$ cat config.mk
export PLATFORM = asap7
export DESIGN_NAME = l1_cache_ctrl
export DESIGN_NICKNAME = d
export VERILOG_FILES = /design/src/rtl/l1_cache_pkg.sv /design/src/rtl/l1_cache_array.sv /design/src/rtl/l1_cache_ctrl.sv
export SDC_FILE = /design/constraint.sdc
export NUM_CORES = 1
export LEC_CHECK = 0
export BUFFER_PORTS_ARGS = -buffer_cell BUFx2_ASAP7_75t_R
export CELL_PAD_IN_SITES_DETAIL_PLACEMENT = 0
export CELL_PAD_IN_SITES_GLOBAL_PLACEMENT = 1
export CORE_MARGIN = 2.5
export CORE_UTILIZATION = 51
export CORNER = BC
export CTS_BUF_LIST = BUFx2_ASAP7_75t_R BUFx4_ASAP7_75t_R BUFx8_ASAP7_75t_R
export DETAILED_ROUTE_END_ITERATION = 10
export GPL_TIMING_DRIVEN = 0
export PLACE_DENSITY = 0.89
export SLEW_MARGIN = 15
export SYNTH_ARGS = -nofsm -noshare
export SYNTH_HDL_FRONTEND = slang
export SYNTH_SLANG_ARGS = --single-unit
$ cat constraint.sdc
# times in ps, capacitances in fF
create_clock -name clk -period 670 [get_ports clk]
set_clock_uncertainty 5 [all_clocks]
set_input_delay 201 -clock clk [delete_from_list [all_inputs] [get_ports clk]]
set_output_delay 201 -clock clk [all_outputs]
set_load 2 [all_outputs]
$ cat src/rtl/l1_cache_pkg.sv
// Shared types, widths and address helpers for the L1 data cache.
// Direct-mapped, one word per line, 16-word address space.
package l1_cache_pkg;

  localparam int ADDR_W  = 4;
  localparam int DATA_W  = 32;
  localparam int INDEX_W = 2;
  localparam int TAG_W   = ADDR_W - INDEX_W;
  localparam int NLINES  = 1 << INDEX_W;

  typedef enum logic [2:0] {
    IDLE,
    LOOKUP,
    FILL,
    WRITE,
    RESP
  } cache_state_t;

  function automatic logic [INDEX_W-1:0] addr_index(
    input logic [ADDR_W-1:0] a
  );
    return a[INDEX_W-1:0];
  endfunction

  function automatic logic [TAG_W-1:0] addr_tag(
    input logic [ADDR_W-1:0] a
  );
    return a[ADDR_W-1:INDEX_W];
  endfunction

endpackage

$ cat src/rtl/l1_cache_array.sv
// Valid/tag/data storage: one lookup port, one install/update port,
// one snoop-invalidate port. Snoop wins over a same-edge install.
module l1_cache_array
  import l1_cache_pkg::*;
(
  input  logic               clk,
  input  logic               reset,
  input  logic [INDEX_W-1:0] lk_index,
  input  logic [TAG_W-1:0]   lk_tag,
  output logic               lk_hit,
  output logic [DATA_W-1:0]  lk_data,
  input  logic               wr_en,
  input  logic               wr_install,
  input  logic [INDEX_W-1:0] wr_index,
  input  logic [TAG_W-1:0]   wr_tag,
  input  logic [DATA_W-1:0]  wr_data,
  input  logic               snoop_valid,
  input  logic [INDEX_W-1:0] snoop_index,
  input  logic [TAG_W-1:0]   snoop_tag
);

  logic [NLINES-1:0] valid;
  logic [TAG_W-1:0]  tags [NLINES];
  logic [DATA_W-1:0] data [NLINES];
  logic              snoop_kill;

  assign lk_hit  = valid[lk_index] && (tags[lk_index] == lk_tag);
  assign lk_data = data[lk_index];

  // A line being installed this edge counts as matching the snoop too.
  assign snoop_kill = snoop_valid && (
    (valid[snoop_index] && (tags[snoop_index] == snoop_tag)) ||
    (wr_en && wr_install &&
     (wr_index == snoop_index) && (wr_tag == snoop_tag)));

  always_ff @(posedge clk) begin
    if (reset) begin
      valid <= '0;
    end else begin
      if (wr_en && wr_install) valid[wr_index] <= 1'b1;
      if (snoop_kill) valid[snoop_index] <= 1'b0;
    end
  end

  always_ff @(posedge clk) begin
    if (wr_en) begin
      data[wr_index] <= wr_data;
      if (wr_install) tags[wr_index] <= wr_tag;
    end
  end

endmodule

$ cat src/rtl/l1_cache_ctrl.sv
// Write-through, no-write-allocate L1 controller with snoop invalidate.
// One request in flight; responses are a one-cycle pulse in RESP.
module l1_cache_ctrl
  import l1_cache_pkg::*;
(
  input  logic              clk,
  input  logic              reset,
  input  logic              req_valid,
  output logic              req_ready,
  input  logic              req_we,
  input  logic [ADDR_W-1:0] req_addr,
  input  logic [DATA_W-1:0] req_wdata,
  output logic              resp_valid,
  output logic [DATA_W-1:0] resp_rdata,
  output logic              resp_hit,
  output logic [ADDR_W-1:0] mem_address_read,
  input  logic [DATA_W-1:0] mem_readed,
  input  logic [TAG_W-1:0]  mem_tag_bit,
  output logic              mem_write,
  output logic [ADDR_W-1:0] mem_address_write,
  output logic [DATA_W-1:0] mem_data_write,
  input  logic              snoop_valid,
  input  logic [ADDR_W-1:0] snoop_addr
);

  cache_state_t      state, next;
  logic              we_q;
  logic [ADDR_W-1:0] addr_q;
  logic [DATA_W-1:0] wdata_q;
  logic              hit;
  logic [DATA_W-1:0] line_data;
  logic              wr_en;
  logic              in_fill;
  logic              accept;

  assign req_ready  = (state == IDLE) && !reset;
  assign accept     = req_valid && req_ready;
  assign resp_valid = (state == RESP);
  assign mem_write  = (state == WRITE) && !reset;
  assign in_fill    = (state == FILL);

  assign mem_address_read  = addr_q;
  assign mem_address_write = addr_q;
  assign mem_data_write    = wdata_q;

  // Stores only touch the array when the line is resident.
  assign wr_en = !reset && (in_fill || ((state == WRITE) && hit));

  l1_cache_array u_array (
    .clk         (clk),
    .reset       (reset),
    .lk_index    (addr_index(addr_q)),
    .lk_tag      (addr_tag(addr_q)),
    .lk_hit      (hit),
    .lk_data     (line_data),
    .wr_en       (wr_en),
    .wr_install  (in_fill),
    .wr_index    (addr_index(addr_q)),
    .wr_tag      (in_fill ? mem_tag_bit : addr_tag(addr_q)),
    .wr_data     (in_fill ? mem_readed : wdata_q),
    .snoop_valid (snoop_valid),
    .snoop_index (addr_index(snoop_addr)),
    .snoop_tag   (addr_tag(snoop_addr))
  );

  always_ff @(posedge clk) begin
    if (accept) begin
      we_q    <= req_we;
      addr_q  <= req_addr;
      wdata_q <= req_wdata;
    end
  end

  always_ff @(posedge clk) begin
    if (reset) begin
      state      <= IDLE;
      resp_hit   <= 1'b0;
      resp_rdata <= '0;
    end else begin
      state <= next;
      if (state == LOOKUP) begin
        if (we_q) begin
          resp_hit <= hit;
        end else if (hit) begin
          resp_hit   <= 1'b1;
          resp_rdata <= line_data;
        end
      end
      if (in_fill) begin
        resp_hit   <= 1'b0;
        resp_rdata <= mem_readed;
      end
    end
  end

  always_comb begin
    next = state;
    unique case (state)
      IDLE:    if (req_valid) next = LOOKUP;
      LOOKUP:  next = we_q ? WRITE : (hit ? RESP : FILL);
      FILL:    next = RESP;
      WRITE:   next = RESP;
      RESP:    next = IDLE;
      default: next = IDLE;
    endcase
  end

endmodule

==> results of run 1 <==
## logic make-up after synthesis
kind of cell           synth area share
buffers and inverters             0.104
XOR/XNOR                        0.00626
flip-flops                        0.408
AND/OR/NAND/NOR                   0.206
AO/OA/AOI/OAI                     0.276
## power by group through the flow
stage | clock network, mW | registers, mW | logic [mW]
6_report | 0.359 | 0.846 | 0.699
5_1_grt | 0.376 | 0.854 | 0.735
4_1_cts | 0.362 | 0.847 | 0.703
3_5_place_dp | 0 | 0.863 | 0.701
3_3_place_gp | 0 | 0.861 | 0.695
2_1_floorplan | 0 | 0.852 | 0.585
## through the flow
| stage | hold slack, ps | std cells | setup slack [ps] |
|---|---|---|---|
| detailed placement | 31.2 | 1476 | 164 |
| CTS | 31.5 | 1512 | 164 |
| finish | 31.3 | 1512 | 163 |
| global route | 32.1 | 1512 | 160 |
| global placement | 30.8 | 1476 | 165 |
| floorplan | 30.2 | 1196 | 205 |
## flip-flops by register name, indices dropped and copies added, names as in the netlist, named ones only
name              cells
mem_data_write       32
resp_hit              1
we_q                  1
u_array.data        128
state                 3
u_array.tags          8
resp_rdata           32
mem_address_read      4
u_array.valid         4
## area by class of cell
type / count / area [um^2]
fill: 1609 / 120
multi-input combinational: 733 / 75.1
sequential: 215 / 62.7
timing repair buffer: 154 / 11.2
buffer: 97 / 9.27
inverter: 151 / 6.66
clock buffer: 34 / 5.12
tap: 126 / 3.67
clock inverter: 2 / 0.131
## how the worst max path moves through the flow
stage | slack, ps | endpoint
after global placement | 165 | mem_write
after floorplan | 205 | mem_write
after CTS | 164 | mem_write
final | 163 | mem_write
after detailed placement | 164 | mem_write
after global routing | 160 | mem_write
## per-layer routing
metal  part of all wire  up-vias  GRT usage
M7                    0        -          0
M6                    0        0          0
M5                0.037        0     0.0203
M4                 0.13      133     0.0391
M3                 0.47      645      0.176
M2                 0.37     5978      0.193
M1                    -     4383          -
## worst max-delay path, stage by stage
cell	delay [ps]
BUFx2_ASAP7_75t_R	14
INVx1_ASAP7_75t_R	20
AND3x1_ASAP7_75t_R	30
AND2x2_ASAP7_75t_R	19
BUFx2_ASAP7_75t_R	15
## placed cells by master, fill, tap and decap left out, types with 2 or more instances in the layout
cell                  instances
BUFx2_ASAP7_75t_R           218
DFFHQNx1_ASAP7_75t_R        215
INVx1_ASAP7_75t_R           149
AOI21x1_ASAP7_75t_R         131
NAND2x1_ASAP7_75t_R         112
AO21x1_ASAP7_75t_R           85
OA211x2_ASAP7_75t_R          77
NOR2x1_ASAP7_75t_R           74
AND3x1_ASAP7_75t_R           71
AND2x2_ASAP7_75t_R           42
OR3x1_ASAP7_75t_R            38
AOI22x1_ASAP7_75t_R          32
AO32x1_ASAP7_75t_R           32
BUFx8_ASAP7_75t_R            25
BUFx3_ASAP7_75t_R            23
BUFx6f_ASAP7_75t_R           10
OA21x2_ASAP7_75t_R           10
BUFx12f_ASAP7_75t_R           6
AO211x2_ASAP7_75t_R           4
AND4x1_ASAP7_75t_R            4
XOR2x2_ASAP7_75t_R            4
AND2x4_ASAP7_75t_R            3
OR2x2_ASAP7_75t_R             3
BUFx4_ASAP7_75t_R             3
INVx2_ASAP7_75t_R             2
OR4x1_ASAP7_75t_R             2
XNOR2x2_ASAP7_75t_R           2
==> qor.json, run 1 <==
{
  "run_status": "complete, no violations",
  "numClockSinks": 215,
  "post_synth.cell_area_avg_um2": 0.129,
  "fin_crit_sh": 0.757,
  "remaining_design_rule_violation_count": 0,
  "antenna_violating_nets_post_route": 0,
  "tns_ps": 0,
  "worstSkewPairLatency_ps": 75,
  "vias_in_the_first_global_route": 10200,
  "min_to": "u_array.data[2][3]",
  "io-pin-count": 155,
  "synthToLayoutAreaGrowth_pct": 13.1,
  "route.vias.total": 11100,
  "cts-buffers-inserted": 25,
  "p_leak_nw": 111,
  "chipWidth_um": 22.4,
  "cts-root-buf": "BUFx4_ASAP7_75t_R",
  "worstHoldPathCells": 1,
  "seq_power_share": 0.444,
  "maximum_number_of_pins_on_one_net_before_global_route_repair": 13,
  "synthesis.nets": 1275,
  "timing.max_slew.rel_slack": 0.776,
  "synth_seq_area_share": 0.408,
  "path_clk_slew_ps": 11,
  "cts_hold_buf": 0,
  "r2r_setup_slack_ps": 410,
  "drt_first_iter_violations": 288,
  "drtPass1Iterations": 4,
  "timing.critical_path.from": "reset",
  "cellPowerDensity_nw_per_um2": 11000,
  "worst_voltage_drop_across_the_vdd_grid_mv": 3.23,
  "rr_worst_depth": 10,
  "track_usage": 0.0883,
  "comb_power_share": 0.367,
  "achievable-frequency_mhz": 1970,
  "netlist_area_um2": 154,
  "max_cap_viol_count": 0,
  "worstHoldStart": "u_array.data[2][3]",
  "detail_route.wirelength.m2_um": 1400,
  "timing.hold.worst.class": "reg2reg",
  "h-tree-depth": 1,
  "buffer_ports.inserted": 154,
  "grt_setup_unrepaired": "false",
  "yosysWarningCount": 1,
  "timing.critical_path.arrival_ps": 301,
  "fin_crit_ps": 507,
  "share_of_final_layout_standard_cells_stronger_than_drive_strength_1": 0.317,
  "final_core_area_utilization": 0.592,
  "cts_buffer_depth": 3,
  "synth_top_cell_by_area": "DFFHQNx1_ASAP7_75t_R",
  "yosysUniqueCellTypes": 33,
  "post_drt_wl_per_cell_um": 2.51,
  "die_area_um2": 500,
  "hpwl_um": 2800,
  "net_total_in_the_final_layout": 1456,
  "cellInternalPower_mw": 1.27,
  "setup_violations": 0,
  "drv_slew": 0,
  "synth_top_flop_cell": "DFFHQNx1_ASAP7_75t_R",
  "post_synth_most_frequent_cells": "215 x DFFHQNx1_ASAP7_75t_R, 149 x INVx1_ASAP7_75t_R, 131 x AOI21x1_ASAP7_75t_R",
  "detailroute.wirelength.m4_um": 475,
  "tightest_slew_ps": 71.5,
  "total_gr_overflow": 0,
  "post-cts-setup-buffers": 0,
  "power_frac_clock": 0.189,
  "place_congestion": 0.561,
  "dieHeight_um": 22.4,
  "ys_seq_elements": 215,
  "num_antenna_cells": 0,
  "grt_first_pass_wirelength_um": 5710,
  "post_cts.resized_instances": 0,
  "crit_path_max_fanout": 8,
  "crit_path_end_kind": "output pin",
  "yosysTopAreaCellShare": 0.408,
  "switching_share_of_total_power": 0.332,
  "starting_utilization_of_the_core_area": 0.523,
  "drt_wl_total_um": 3790,
  "postSynthCellCount": 1196,
  "placed_cell_area_um2": 169,
  "design_power_total_mw": 1.90,
  "detail_routed_via_count_per_cell": 7.37,
  "worstReg2RegEnd": "u_array.data[1][8]",
  "cts_tree": "built",
  "critPathLaunchType": "input pin",
  "criticalPathCategory": "in2out",
  "fin_area_um2": 174,
  "synth_most_common_cell": "DFFHQNx1_ASAP7_75t_R",
  "ys_async_sr_fraction": 0,
  "floorplan.rows": 63,
  "cp.required_ps": 464,
  "synth.top_cells.by_area": "DFFHQNx1_ASAP7_75t_R 41%, AOI21x1_ASAP7_75t_R 9.9%, NAND2x1_ASAP7_75t_R 6.4%, OA211x2_ASAP7_75t_R 5.8%, AO21x1_ASAP7_75t_R 4.8%",
  "final_hold_viols": 0,
  "total_core_area_um2": 294,
  "switching_power_mw": 0.633,
  "routed-wl-m3_um": 1770
}
Note: power is estimated with default switching activity, not from simulation.
==> run 2, diff against run 1 <==
ABC_AREA = 1   (was not set)
CORE_UTILIZATION = 47   (was 51)
PLACE_DENSITY = 0.83   (was 0.89)
clock period = 490 ps   (was 670 ps; I/O delays follow)
==> run 2 against run 1 <==
Effect of this change:
- count of clock-buffer cells in the layout up 7
- synthesized cell count up 7.5%
- final cell count up 7.1%
- clock power up 53%
- power up 47%
- combinational power up 57%
- flip-flop and latch count unchanged
- sequential share of layout area down 1.0 points
- critical path type unchanged
- largest cell class unchanged
==> qor.json, run 2 <==
{
  "run_status": {"value": "complete, no violations", "change": "unchanged"},
  "routed-wl-m3": {"value": 1510, "unit": "um", "change": "was 1770 um"},
  "synthToLayoutAreaGrowth": {"value": 13.6, "unit": "%", "change": "was 13.1%"},
  "drv_slew": {"value": 0, "change": "unchanged"},
  "timing.critical_path.arrival": {"value": 287, "unit": "ps", "change": "was 301 ps"},
  "maximum_number_of_pins_on_one_net_before_global_route_repair": {"value": 13, "change": "unchanged"},
  "antenna_violating_nets_post_route": {"value": 0, "change": "unchanged"},
  "registers.top_by_ff_count": {"value": "u_array.data", "change": "unchanged"},
  "synth.top_cells.by_area": {"value": "DFFHQNx1_ASAP7_75t_R 40%, OAI21x1_ASAP7_75t_R 13%, NAND2x1_ASAP7_75t_R 9.6%, INVx1_ASAP7_75t_R 6.0%, AOI21x1_ASAP7_75t_R 5.4%", "change": "was DFFHQNx1_ASAP7_75t_R 41%, AOI21x1_ASAP7_75t_R 9.9%, NAND2x1_ASAP7_75t_R 6.4%, OA211x2_ASAP7_75t_R 5.8%, AO21x1_ASAP7_75t_R 4.8%"},
  "dieHeight": {"value": 23.3, "unit": "um", "change": "was 22.4 um"},
  "timing.max_slew.rel_slack": {"value": 0.818, "change": "was 0.776"},
  "synth_most_common_cell": {"value": "INVx1_ASAP7_75t_R", "change": "was DFFHQNx1_ASAP7_75t_R"},
  "final_hold_viols": {"value": 0, "change": "unchanged"},
  "h-tree-depth": {"value": 1, "change": "unchanged"},
  "tns": {"value": 0, "unit": "ps", "change": "unchanged"},
  "fin_crit_ps": 439,
  "yosysTopAreaCellShare": {"value": 0.398, "change": "was 0.408"},
  "cts-root-buf": {"value": "BUFx4_ASAP7_75t_R", "change": "unchanged"},
  "layout.cells.most_common_list": {"value": "253 x BUFx2_ASAP7_75t_R, 217 x INVx1_ASAP7_75t_R, 215 x DFFHQNx1_ASAP7_75t_R, 172 x NAND2x1_ASAP7_75t_R, 169 x OAI21x1_ASAP7_75t_R", "change": "was 218 x BUFx2_ASAP7_75t_R, 215 x DFFHQNx1_ASAP7_75t_R, 149 x INVx1_ASAP7_75t_R, 131 x AOI21x1_ASAP7_75t_R, 112 x NAND2x1_ASAP7_75t_R"},
  "timing.critical_path.from": {"value": "reset", "change": "unchanged"},
  "timing.hold.ws": {"value": 40.9, "unit": "ps", "change": "was 31.3 ps"},
  "crit_path_max_fanout": {"value": 10, "change": "was 8"},
  "hpwl": {"value": 2830, "unit": "um", "change": "was 2800 um"},
  "synth_top_cell_by_area": {"value": "DFFHQNx1_ASAP7_75t_R", "change": "unchanged"},
  "total_core_area": {"value": 330, "unit": "um^2", "change": "was 294 um^2"},
  "total_gr_overflow": {"value": 0, "change": "unchanged"},
  "place_congestion": {"value": 0.549, "change": "was 0.561"},
  "post-cts-setup-buffers": {"value": 0, "change": "unchanged"},
  "numClockSinks": {"value": 215, "change": "unchanged"},
  "worstHoldStart": {"value": "u_array.data[2][6]", "change": "was u_array.data[2][3]"},
  "ys_seq_elements": {"value": 215, "change": "unchanged"},
  "track_usage": {"value": 0.0778, "change": "was 0.0883"},
  "synth_top_flop_cell": {"value": "DFFHQNx1_ASAP7_75t_R", "change": "unchanged"},
  "synth_seq_area_share": {"value": 0.398, "change": "was 0.408"},
  "worstSkewPairLatency": {"value": 72, "unit": "ps", "change": "was 75 ps"},
  "cts_buffer_depth": {"value": 3, "change": "unchanged"},
  "chipWidth": {"value": 23.3, "unit": "um", "change": "was 22.4 um"},
  "remaining_design_rule_violation_count": {"value": 0, "change": "unchanged"},
  "crit_path_end_kind": {"value": "output pin", "change": "unchanged"},
  "net_total_in_the_final_layout": {"value": 1545, "change": "was 1,456"},
  "floorplan.rows": {"value": 67, "change": "was 63"},
  "drt_first_iter_violations": {"value": 165, "change": "was 288"},
  "netlist_area": {"value": 158, "unit": "um^2", "change": "was 154 um^2"},
  "route.vias.total": {"value": 10900, "change": "was 11,100"},
  "post_cts.resized_instances": {"value": 0, "change": "unchanged"},
  "post_drt_wl_per_cell": {"value": 2.18, "unit": "um", "change": "was 2.51 um"},
  "detail_route.wirelength.m2": {"value": 1420, "unit": "um", "change": "was 1400 um"},
  "cts_hold_buf": {"value": 0, "change": "unchanged"},
  "final_common_cell": {"value": "BUFx2_ASAP7_75t_R", "change": "unchanged"},
  "cellPowerDensity": {"value": 15700, "unit": "nW/um^2", "change": "was 11,000 nW/um^2"},
  "detailroute.wirelength.m4": {"value": 504, "unit": "um", "change": "was 475 um"},
  "worst_voltage_drop_across_the_vdd_grid": {"value": 3.65, "unit": "mV", "change": "was 3.23 mV"},
  "share_of_final_layout_standard_cells_stronger_than_drive_strength_1": {"value": 0.229, "change": "was 0.317"},
  "starting_utilization_of_the_core_area": {"value": 0.477, "change": "was 0.523"},
  "synthesis.nets": {"value": 1365, "change": "was 1,275"},
  "max_cap_viol_count": {"value": 0, "change": "unchanged"},
  "timing.hold.worst.class": {"value": "reg2reg", "change": "unchanged"},
  "drtPass1Iterations": {"value": 4, "change": "unchanged"},
  "path_clk_slew": {"value": 12, "unit": "ps", "change": "was 11 ps"},
  "io-pin-count": {"value": 155, "change": "unchanged"},
  "num_antenna_cells": {"value": 0, "change": "unchanged"},
  "cts-buffers-inserted": {"value": 26, "change": "was 25"},
  "grt_first_pass_wirelength": {"value": 5410, "unit": "um", "change": "was 5710 um"},
  "drt_wl_total": {"value": 3530, "unit": "um", "change": "was 3790 um"},
  "ys_async_sr_fraction": {"value": 0, "change": "unchanged"},
  "cts_tree": {"value": "built", "change": "unchanged"},
  "cp.required": {"value": 338, "unit": "ps", "change": "was 464 ps"},
  "grt_setup_unrepaired": {"value": "false", "change": "unchanged"},
  "fin_crit_sh": 0.896,
  "design_power_total": {"value": 2.81, "unit": "mW", "change": "was 1.90 mW"},
  "p_leak": {"value": 106, "unit": "nW", "change": "was 111 nW"},
  "critPathLaunchType": {"value": "input pin", "change": "unchanged"},
  "die_area": {"value": 543, "unit": "um^2", "change": "was 500 um^2"},
  "postSynthCellCount": {"value": 1286, "change": "was 1,196"},
  "setup_violations": {"value": 0, "change": "unchanged"},
  "post_synth_most_frequent_cells": {"value": "217 x INVx1_ASAP7_75t_R, 215 x DFFHQNx1_ASAP7_75t_R, 172 x NAND2x1_ASAP7_75t_R", "change": "was 215 x DFFHQNx1_ASAP7_75t_R, 149 x INVx1_ASAP7_75t_R, 131 x AOI21x1_ASAP7_75t_R"},
  "buffer_ports.inserted": {"value": 152, "change": "was 154"},
  "criticalPathCategory": {"value": "in2out", "change": "unchanged"},
  "final_cells": {"value": 1619, "change": "was 1,512"},
  "post_synth.cell_area_avg": {"value": 0.122, "unit": "um^2", "change": "was 0.129 um^2"},
  "dp_cells": {"value": 1572, "change": "was 1,476"},
  "multi_input_gate_area": {"value": 76.3, "unit": "um^2", "change": "was 75.1 um^2"},
  "fillers": {"value": 1772, "change": "was 1,609"},
  "achievable-frequency_mhz": 2280,
  "yosysWarningCount": {"value": 1, "change": "unchanged"},
  "tightest_slew": {"value": 58.1, "unit": "ps", "change": "was 71.5 ps"},
  "vias_in_the_first_global_route": {"value": 10100, "change": "was 10,200"},
  "largest_reg_flops": {"value": 128, "change": "unchanged"},
  "yosysUniqueCellTypes": {"value": 28, "change": "was 33"},
  "detail_routed_via_count_per_cell": {"value": 6.71, "change": "was 7.37"},
  "seqCellArea": {"value": 62.7, "unit": "um^2", "change": "unchanged"}
}
run 2: changes by cell type after synthesis, moves of 30 or more:
| cell | previous run | this run |
|---|---|---|
| AO32x1_ASAP7_75t_R | 32 | 0 |
| AO22x1_ASAP7_75t_R | 0 | 37 |
| AOI22x1_ASAP7_75t_R | 32 | 2 |
| NAND2x1_ASAP7_75t_R | 112 | 172 |
| OR3x1_ASAP7_75t_R | 38 | 1 |
| OAI21x1_ASAP7_75t_R | 1 | 169 |
| BUFx2_ASAP7_75t_R | 58 | 92 |
| AO221x1_ASAP7_75t_R | 0 | 32 |
| AOI21x1_ASAP7_75t_R | 131 | 73 |
| INVx1_ASAP7_75t_R | 149 | 217 |
| OA211x2_ASAP7_75t_R | 77 | 2 |
| AND2x2_ASAP7_75t_R | 42 | 5 |
run 2: final timing paths:
check                                           end  cells after the start  slack [ps]
worst min register to register   u_array.data[2][6]                      3          41
worst max-delay path                      mem_write                      6          51
worst max register to register  u_array.data[0][15]                     12         200
worst min-delay path             u_array.data[2][6]                      3          41
run 2: report_power, final:
group / leakage, nW / internal, mW / switching, mW
logic: 65.8 / 0.432 / 0.672
clock network: 5.25 / 0.308 / 0.240
registers: 34.8 / 1.08 / 0.0771
total: 106 / 1.82 / 0.988
run 2: through the flow:
stage          worst slack, ps  utilization  cell area (um^2)
2_1_floorplan              100            -               158
3_3_place_gp              51.6        0.522               173
3_5_place_dp              49.9        0.522               173
4_1_cts                   49.2        0.542               179
5_1_grt                   45.0        0.542               179
6_report                  51.1        0.542               179
run 2: critical path, cell delays in order:
cell	delay (ps)
BUFx2_ASAP7_75t_R	17
INVx1_ASAP7_75t_R	13
BUFx2_ASAP7_75t_R	30
BUFx2_ASAP7_75t_R	38
AND3x1_ASAP7_75t_R	22
BUFx2_ASAP7_75t_R	16
run 2: logic make-up (layout without fill, tap and decap cells):
logic type | after synthesis | count (layout) | share of synthesized area
compound gates | 404 | 404 | 0.294
xor+xnor | 3 | 3 | 0.00305
flops | 215 | 215 | 0.398
buf+inv | 336 | 535 | 0.118
simple gates | 328 | 328 | 0.187
run 2: per-layer routing:
| layer | part of all wire | vias to the layer above | track usage |
|---|---|---|---|
| M1 | - | 4457 | - |
| M2 | 0.40 | 5801 | 0.175 |
| M3 | 0.43 | 522 | 0.144 |
| M4 | 0.14 | 91 | 0.0491 |
| M5 | 0.027 | 0 | 0.0137 |
| M6 | 0 | 0 | 0 |
| M7 | 0 | - | 0 |
run 2: cell type report:
class,instances,area share
Buffer,113,0.0484
Clock buffer,41,0.0337
Clock inverter,6,0.00204
Inverter,223,0.0552
Multi-Input combinational cell,735,0.426
Sequential cell,215,0.350
Tap cell,134,0.0218
Timing Repair Buffer,152,0.0619
